### src/rtl/cdb_result_fifo.sv
// Result buffer between the functional-unit broadcast ports and the common data bus.
// Optional same-cycle bypass of port 0 onto an empty CDB is enabled by defining CDB_BYPASS_EN.
module cdb_result_fifo #(
    parameter int DEPTH  = 8,
    parameter int DATA_W = 32,
    parameter int TAG_W  = 4
) (
    input  logic                       clk,
    input  logic                       reset,
    input  logic                       wr0_en,
    input  logic [TAG_W-1:0]           wr0_tag,
    input  logic [DATA_W-1:0]          wr0_data,
    input  logic                       wr1_en,
    input  logic [TAG_W-1:0]           wr1_tag,
    input  logic [DATA_W-1:0]          wr1_data,
    input  logic                       cdb_ready,
    output logic                       cdb_valid,
    output logic [TAG_W-1:0]           cdb_tag,
    output logic [DATA_W-1:0]          cdb_data,
    output logic                       fu_stall,
    output logic [$clog2(DEPTH):0]     count,
    output logic                       overflow
);

    localparam int PW = $clog2(DEPTH);
    localparam int CW = PW + 1;
    localparam logic [TAG_W-1:0] IDLE_TAG = '1;

    logic [TAG_W-1:0]  tagMem  [DEPTH];
    logic [DATA_W-1:0] dataMem [DEPTH];
    logic [PW-1:0]     wrPtr;
    logic [PW-1:0]     rdPtr;
    logic [CW-1:0]     countQ;
    logic              overflowQ;

    logic              qual0;
    logic              qual1;
    logic              fifoPop;
    logic [CW:0]       room;
    logic              acc0;
    logic              acc1;
    logic              store0;
    logic              store1;
    logic              dropAny;
    logic [1:0]        nStore;
    logic [PW-1:0]     wr1Addr;

    // Idle-tag pushes never qualify, so they neither occupy space nor count as drops.
    assign qual0   = wr0_en && (wr0_tag != IDLE_TAG);
    assign qual1   = wr1_en && (wr1_tag != IDLE_TAG);
    assign fifoPop = (countQ != '0) && cdb_ready;

    // A pop this cycle frees its slot for a push in the same cycle, so a full buffer can still accept.
    assign room = (CW+1)'(DEPTH) - {1'b0, countQ} + {{CW{1'b0}}, fifoPop};
    assign acc0 = qual0 && (room != '0);
    assign acc1 = qual1 && (acc0 ? (room >= (CW+1)'(2)) : (room != '0));
    assign dropAny = (qual0 && !acc0) || (qual1 && !acc1);

`ifdef CDB_BYPASS_EN
    logic bypassHit;
    assign bypassHit = (countQ == '0) && qual0;
    // A bypassed beat that the consumer takes immediately never needs a slot.
    assign store0 = acc0 && !(bypassHit && cdb_ready);
`else
    assign store0 = acc0;
`endif
    assign store1  = acc1;
    assign nStore  = {1'b0, store0} + {1'b0, store1};
    assign wr1Addr = wrPtr + PW'(store0);

    always_ff @(posedge clk) begin
        if (reset) begin
            wrPtr     <= '0;
            rdPtr     <= '0;
            countQ    <= '0;
            overflowQ <= 1'b0;
        end else begin
            wrPtr  <= wrPtr + PW'(nStore);
            rdPtr  <= rdPtr + PW'(fifoPop);
            countQ <= countQ + CW'(nStore) - CW'(fifoPop);
            if (dropAny) begin
                overflowQ <= 1'b1;
            end
        end
    end

    // Port 0 always lands ahead of port 1 so same-cycle arrivals keep their priority order.
    always_ff @(posedge clk) begin
        if (!reset) begin
            if (store0) begin
                tagMem[wrPtr]  <= wr0_tag;
                dataMem[wrPtr] <= wr0_data;
            end
            if (store1) begin
                tagMem[wr1Addr]  <= wr1_tag;
                dataMem[wr1Addr] <= wr1_data;
            end
        end
    end

    always_comb begin
        cdb_valid = 1'b0;
        cdb_tag   = IDLE_TAG;
        cdb_data  = '0;
        if (countQ != '0) begin
            cdb_valid = 1'b1;
            cdb_tag   = tagMem[rdPtr];
            cdb_data  = dataMem[rdPtr];
        end
`ifdef CDB_BYPASS_EN
        else if (bypassHit) begin
            cdb_valid = 1'b1;
            cdb_tag   = wr0_tag;
            cdb_data  = wr0_data;
        end
`endif
    end

    assign fu_stall = countQ >= CW'(DEPTH - 2);
    assign count    = countQ;
    assign overflow = overflowQ;

endmodule

### config.mk
export PLATFORM = ihp-sg13g2
export DESIGN_NAME = cdb_result_fifo
export DESIGN_NICKNAME = d
export VERILOG_FILES = /design/src/rtl/cdb_result_fifo.sv
export SDC_FILE = /design/constraint.sdc
export NUM_CORES = 1
export LEC_CHECK = 0
export BUFFER_PORTS_ARGS = -buffer_cell sg13g2_buf_2
export CAP_MARGIN = 5
export CORE_MARGIN = 22
export CORE_UTILIZATION = 55
export DETAILED_ROUTE_END_ITERATION = 7
export GPL_TIMING_DRIVEN = 0
export PLACE_DENSITY = 0.76
export SLEW_MARGIN = 40
export SYNTH_ARGS = -nofsm -noshare
export SYNTH_HDL_FRONTEND = slang
export SYNTH_SLANG_ARGS = --single-unit
### constraint.sdc
create_clock -name clk -period 2.4 [get_ports clk]
set_input_delay 0.12 -clock clk [delete_from_list [all_inputs] [get_ports clk]]
set_output_delay 0.12 -clock clk [all_outputs]
set_load 0.01 [all_outputs]
-- After elaboration in Yosys (flattened, before gate mapping)
Memory sizes are Yosys's and may differ from the RTL's. A register that Yosys moved wholly into a read port is not among the register bits.
Cells that the tools add are included.
- bits in registers: 11
- bits in writable memories: 288
- output and inout bits: 43
- logic and storage cells: 42
- memories: 2
- add/sub/neg operators: 8
- magnitude comparators: 2
- eq/ne operators: 2
- mux-type cells: 12
- reductions and logical operators: 12
- memories (memory ; words ; bits a word ; rd ports ; clocked after Yosys merged registers in ; write ports ; line ; RTL):
    dataMem ; 8 ; 32 ; 1 ; 1 ; 2 ; 30 ; logic [DATA_W-1:0] dataMem [DEPTH];
    tagMem ; 8 ; 4 ; 1 ; 1 ; 2 ; 29 ; logic [TAG_W-1:0] tagMem [DEPTH];
- operators by type and width (operator ; number):
    32-bit two-way mux ; 1
    1-bit two-way mux ; 8
    4-bit != test, second input constant ; 2
    1-bit logical AND ; 7
    3-bit by 1-bit adder with 3-bit output ; 2
    3-bit two-way mux ; 2
    5-bit by 1-bit adder with 5-bit output ; 1
    5-bit by 2-bit >= comparator with 1-bit output, second input constant ; 1
    5-bit nonzero test ; 1
    4-bit by 4-bit subtractor with 5-bit output, first input constant ; 1
    4-bit by 2-bit adder with 4-bit output ; 1
    4-bit by 3-bit >= comparator with 1-bit output, second input constant ; 1
    4-bit two-way mux ; 1
    4-bit nonzero test ; 1
    4-bit by 1-bit subtractor with 4-bit output ; 1
    3-bit by 2-bit adder with 3-bit output ; 1
    1-bit by 1-bit adder with 2-bit output ; 1
    1-bit logical NOT ; 2
    1-bit logical OR ; 1

-- Longest topological paths before layout
- depth after elaboration: 10
- mapped depth: 13
- gate-level depth less buffers: 7

-- Worst setup path before layout
Ideal clock, no wire load.
- path type: register -> register
- from: reg countQ[0] (netlist: count[0])
- to: reg wrPtr[2]
- setup time: 117 ps
- data arrival time: 1404 ps
- data required time: 2283 ps
- setup slack: 879 ps
- stages on the path, launching flop included: 12
- path buffers: 5
- cell sequence: dfrbpq_1 buf_8 nor2b_2 buf_8 or3_2 nand4_1 a221oi_1 buf_4 or2_1 buf_8 buf_16 nand2b_1
- word-level cells in the longest chain between the ends: 9
- elaborated cells on any way between the ends: 11
- ends and longest elaborated chain (element ; line ; RTL):
    start, declared ; 33 ; logic [CW-1:0] countQ;
    start signal, assigned ; 80 ; countQ <= countQ + CW'(nStore) - CW'(fifoPop);
    parallel branches: the longest is 2 deep, another holds 4-bit by 4-bit subtractor with 5-bit output ; n/a ;
    5-bit by 1-bit adder with 5-bit output (*) ; 54 ; assign room = (CW+1)'(DEPTH) - {1'b0, countQ} + {{CW{1'b0}}, fifoPop};
    parallel branches: the longest is 4 deep, another holds 5-bit by 2-bit >= comparator with 1-bit output ; n/a ;
    1-bit by 1-bit adder with 2-bit output (*) ; 68 ; assign nStore = {1'b0, store0} + {1'b0, store1};
    3-bit by 2-bit adder with 3-bit output (*) ; 78 ; wrPtr <= wrPtr + PW'(nStore);
    end signal, assigned ; 78 ;
    end, declared ; 31 ; logic [PW-1:0] wrPtr;
Every way passes the cells marked *.
A chain may end at the register's enable or synchronous reset.

==> results.yml <==
power_and_ir_drop:
  switching_share_pct: 22.6
  power_frac_clock_pct: 23.5
  combPwrFrac_pct: 19.8
  netSwitchingPower_mw: 4.11
  ir_drop_v: 0.0134
  pwr-share-seq_pct: 56.7
  power_density_nw_per_um2: 513
  cellLeakagePower_nw: 1370
  intPower_mw: 14.1
cells_and_area:
  area_delta_synth_final_pct: 20.2
  final_area_um2: 35400
  final_nets: 2288
  final_cell_mix: "o21ai_1, dfrbpq_1, tiehi"
  num_antenna_cells: 0
  drive_gt1_share_pct: 11.2
drt:
  drt_iter0_markers: 1078
  via_count: 14700
  dr.pass1.iters: 5
  vias_per_cell: 6.64
  drc: 0
  wirelength_mm: 75.4
  avgRoutedWirePerCell_um: 34.1
  antenna_left: 0
grt:
  grt_pass1_wl_mm: 111
  gr-usage-all-layers_pct: 12.7
  grt_overflow: 0
  grt_pass1_vias: 14400
  grt_max_degree: 9
  antenna_found_initial: 0
placed_design:
  placed_cell_area_um2: 33000
  port_buffers: 45
  gp_routability_congestion: 0.516
  hpwl_mm: 57.3
sta:
  setup_tns_ps: 0
  tightest_slew_ps: 509
  clock.fmax_ghz: 0.435
  rsz0062_at_grt: "false"
  hold_viol: 0
  finalCriticalPeriod_ps: 2300
  max-slew-margin-rel_pct: 79.7
  slew_violations: 0
  drv_fanout: 0
  setup_viol: 0
  skew_ps: 9.25
  fin_crit_sh_pct: 95.7
die:
  die_area_um2: 75900
  io_pins: 120
  die_w_um: 275
  rows: 61
  tap_cells: 0
  die-height_um: 275
  core_area_um2: 53300
  start_util_pct: 55.2
hold_path:
  hold-path-endpoint: "tagMem[4][3]$_DFFE_PP_"
  hold_path.startpoint: "wr0_tag[3]"
  min_path_type: "in -> reg"
  hold_depth: 3
worst_setup_path:
  crit_fanout: 8
  cp-end-kind: "flop"
  start_kind: "flop"
  reg2reg_slack_ps: 100
  r2r_cells: 17
  reg2reg_to: "dataMem[6][10]$_DFFE_PP_"
  startpoint: "count[0]$_SDFF_PP0_"
  r2r_start: "count[0]$_SDFF_PP0_"
  crit_required_ps: 2580
  cp_data_arrival_time_ps: 2480
  path_class: "reg -> reg"
outcome:
  status: "finished clean"
synth:
  yosysSeqAreaShare_pct: 49.7
  ys_ff_latch: 299
  ys_warn_count: 1
  yosysUniqueCellTypes: 35
  netlist_area_um2: 29500
  synth.avg_cell_area_um2: 17.5
  postSynthCellCount: 1679
clock_network:
  cts_root_buffer: "buf_8"
  clockBufferDepth: 3
  cts_tree: "done"
  cts_buffers: 47
  worstSkewPairLatency_ps: 310
  clk_pin_slew_ps: 30
  cts.sinks: 299
  h-tree-depth: 3
job:
  drv_cap: 0
[worst max-delay path, cell delays in order, from the launching register on]
cell and delay (ps):
dfrbpq_1 190, buf_8 80, buf_2 110, nor2b_2 100
buf_8 90, nor4_2 120, buf_4 130, buf_4 110
o21ai_1 100, a221oi_1 150, buf_4 150, buf_2 150
or2_1 120, buf_8 80, buf_4 140, buf_8 100
buf_2 160, o21ai_1 90
[timing repair]
action                                  4_1_cts  5_1_grt
setup buffers                                 1        2
endpoints found under the setup margin      269      204
endpoints found under the hold margin         1        0
pin swaps                                     0        2
hold buffers                                  1        0
gates resized for setup                      61       24
[flip-flops by register name, summed over array words and instances (netlist names)]
signal	cells
rdPtr	3
tagMem	32
wrPtr	3
overflow	1
dataMem	256
count	4
[logic make-up (layout without fill, tap and decap cells)]
family                    after synthesis  after routing  synth area share (%)
AOI/OAI and AO/OA                     634            634                  21.4
xor gates and xnor gates                7              7                 0.345
buffers and inverters                 504            739                  14.1
DFF                                   299            299                  49.7
muxes                                  76             76                  9.56
other                                   1            299                0.0246
and+or+nand+nor                       158            158                  4.85
[per-layer routing]
layer / global-route usage, % / wire length, um / vias up
Metal4: 0.386 / 4910 / 18
Metal5: 0.0271 / 128 / -
Metal1: - / - / 6930
Metal3: 20.2 / 33500 / 745
Metal2: 31.5 / 36900 / 7001
[layout make-up]
class	count	area (um^2)
inverter	292	1590
sequential	299	14600
tie	299	2170
multi-input combinational	875	10700
timing repair buffer	185	1700
fill	2529	17900
clock buffer	50	2070
buffer	212	2560
[metrics by stage]
step	power [mW]	std cells	utilization (%)	setup WS [ps]	hold slack, ps
6_report	18.2	2212	66.4	103	35.2
5_1_grt	18.8	2212	66.4	9.09	11.5
4_1_cts	18.1	2210	66.1	1.30	11.5
3_5_place_dp	13.8	2158	61.9	-686	289
3_3_place_gp	13.5	2022	60.1	535	286
2_1_floorplan	12.6	1977	-	879	276
[cell usage after synthesis, drive strengths merged]
| library cell | instances | area, um^2 |
|---|---|---|
| or2 | 8 | 72.6 |
| nand3b | 1 | 12.7 |
| dfrbpq | 299 | 14600 |
| nor4 | 5 | 87.1 |
| buf | 212 | 2560 |
| mux4 | 72 | 2740 |
| and2 | 14 | 127 |
| nand4 | 4 | 43.5 |
| nor2 | 15 | 109 |
| xor2 | 4 | 58.1 |
| inv | 292 | 1590 |
| a221oi | 8 | 116 |
| mux2 | 4 | 72.6 |
| tiehi | 1 | 7.26 |
| nand3 | 13 | 118 |
| o21ai | 299 | 2710 |
| nand2 | 42 | 316 |
| a21oi | 39 | 354 |
| nor3 | 4 | 43.5 |
| or4 | 2 | 29.0 |
| nand2b | 40 | 363 |
| nor2b | 7 | 67.1 |
| a22oi | 288 | 3120 |
| and3 | 1 | 12.7 |
| xnor2 | 3 | 43.5 |
| or3 | 2 | 27.2 |
[worst max-delay path by stage]
stage               depth (start not counted)                  endpoint
global placement                           11  dataMem[3][28]$_DFFE_PP_
global route                               17   dataMem[6][1]$_DFFE_PP_
finish                                     17  dataMem[6][10]$_DFFE_PP_
floorplan                                  11       wrPtr[2]$_SDFF_PP0_
CTS                                        17  dataMem[4][16]$_DFFE_PP_
detailed placement                         17  dataMem[3][28]$_DFFE_PP_
[power by group through the flow]
stage	Sequential, mW	Clock [mW]	Combinational [mW]
after detailed placement	10.3	0	3.48
after global placement	10.3	0	3.28
after global routing	10.4	4.44	3.93
final	10.3	4.28	3.59
after floorplan	10.1	0	2.51
after CTS	10.3	4.26	3.53
Power figures use the tool's default switching activity.
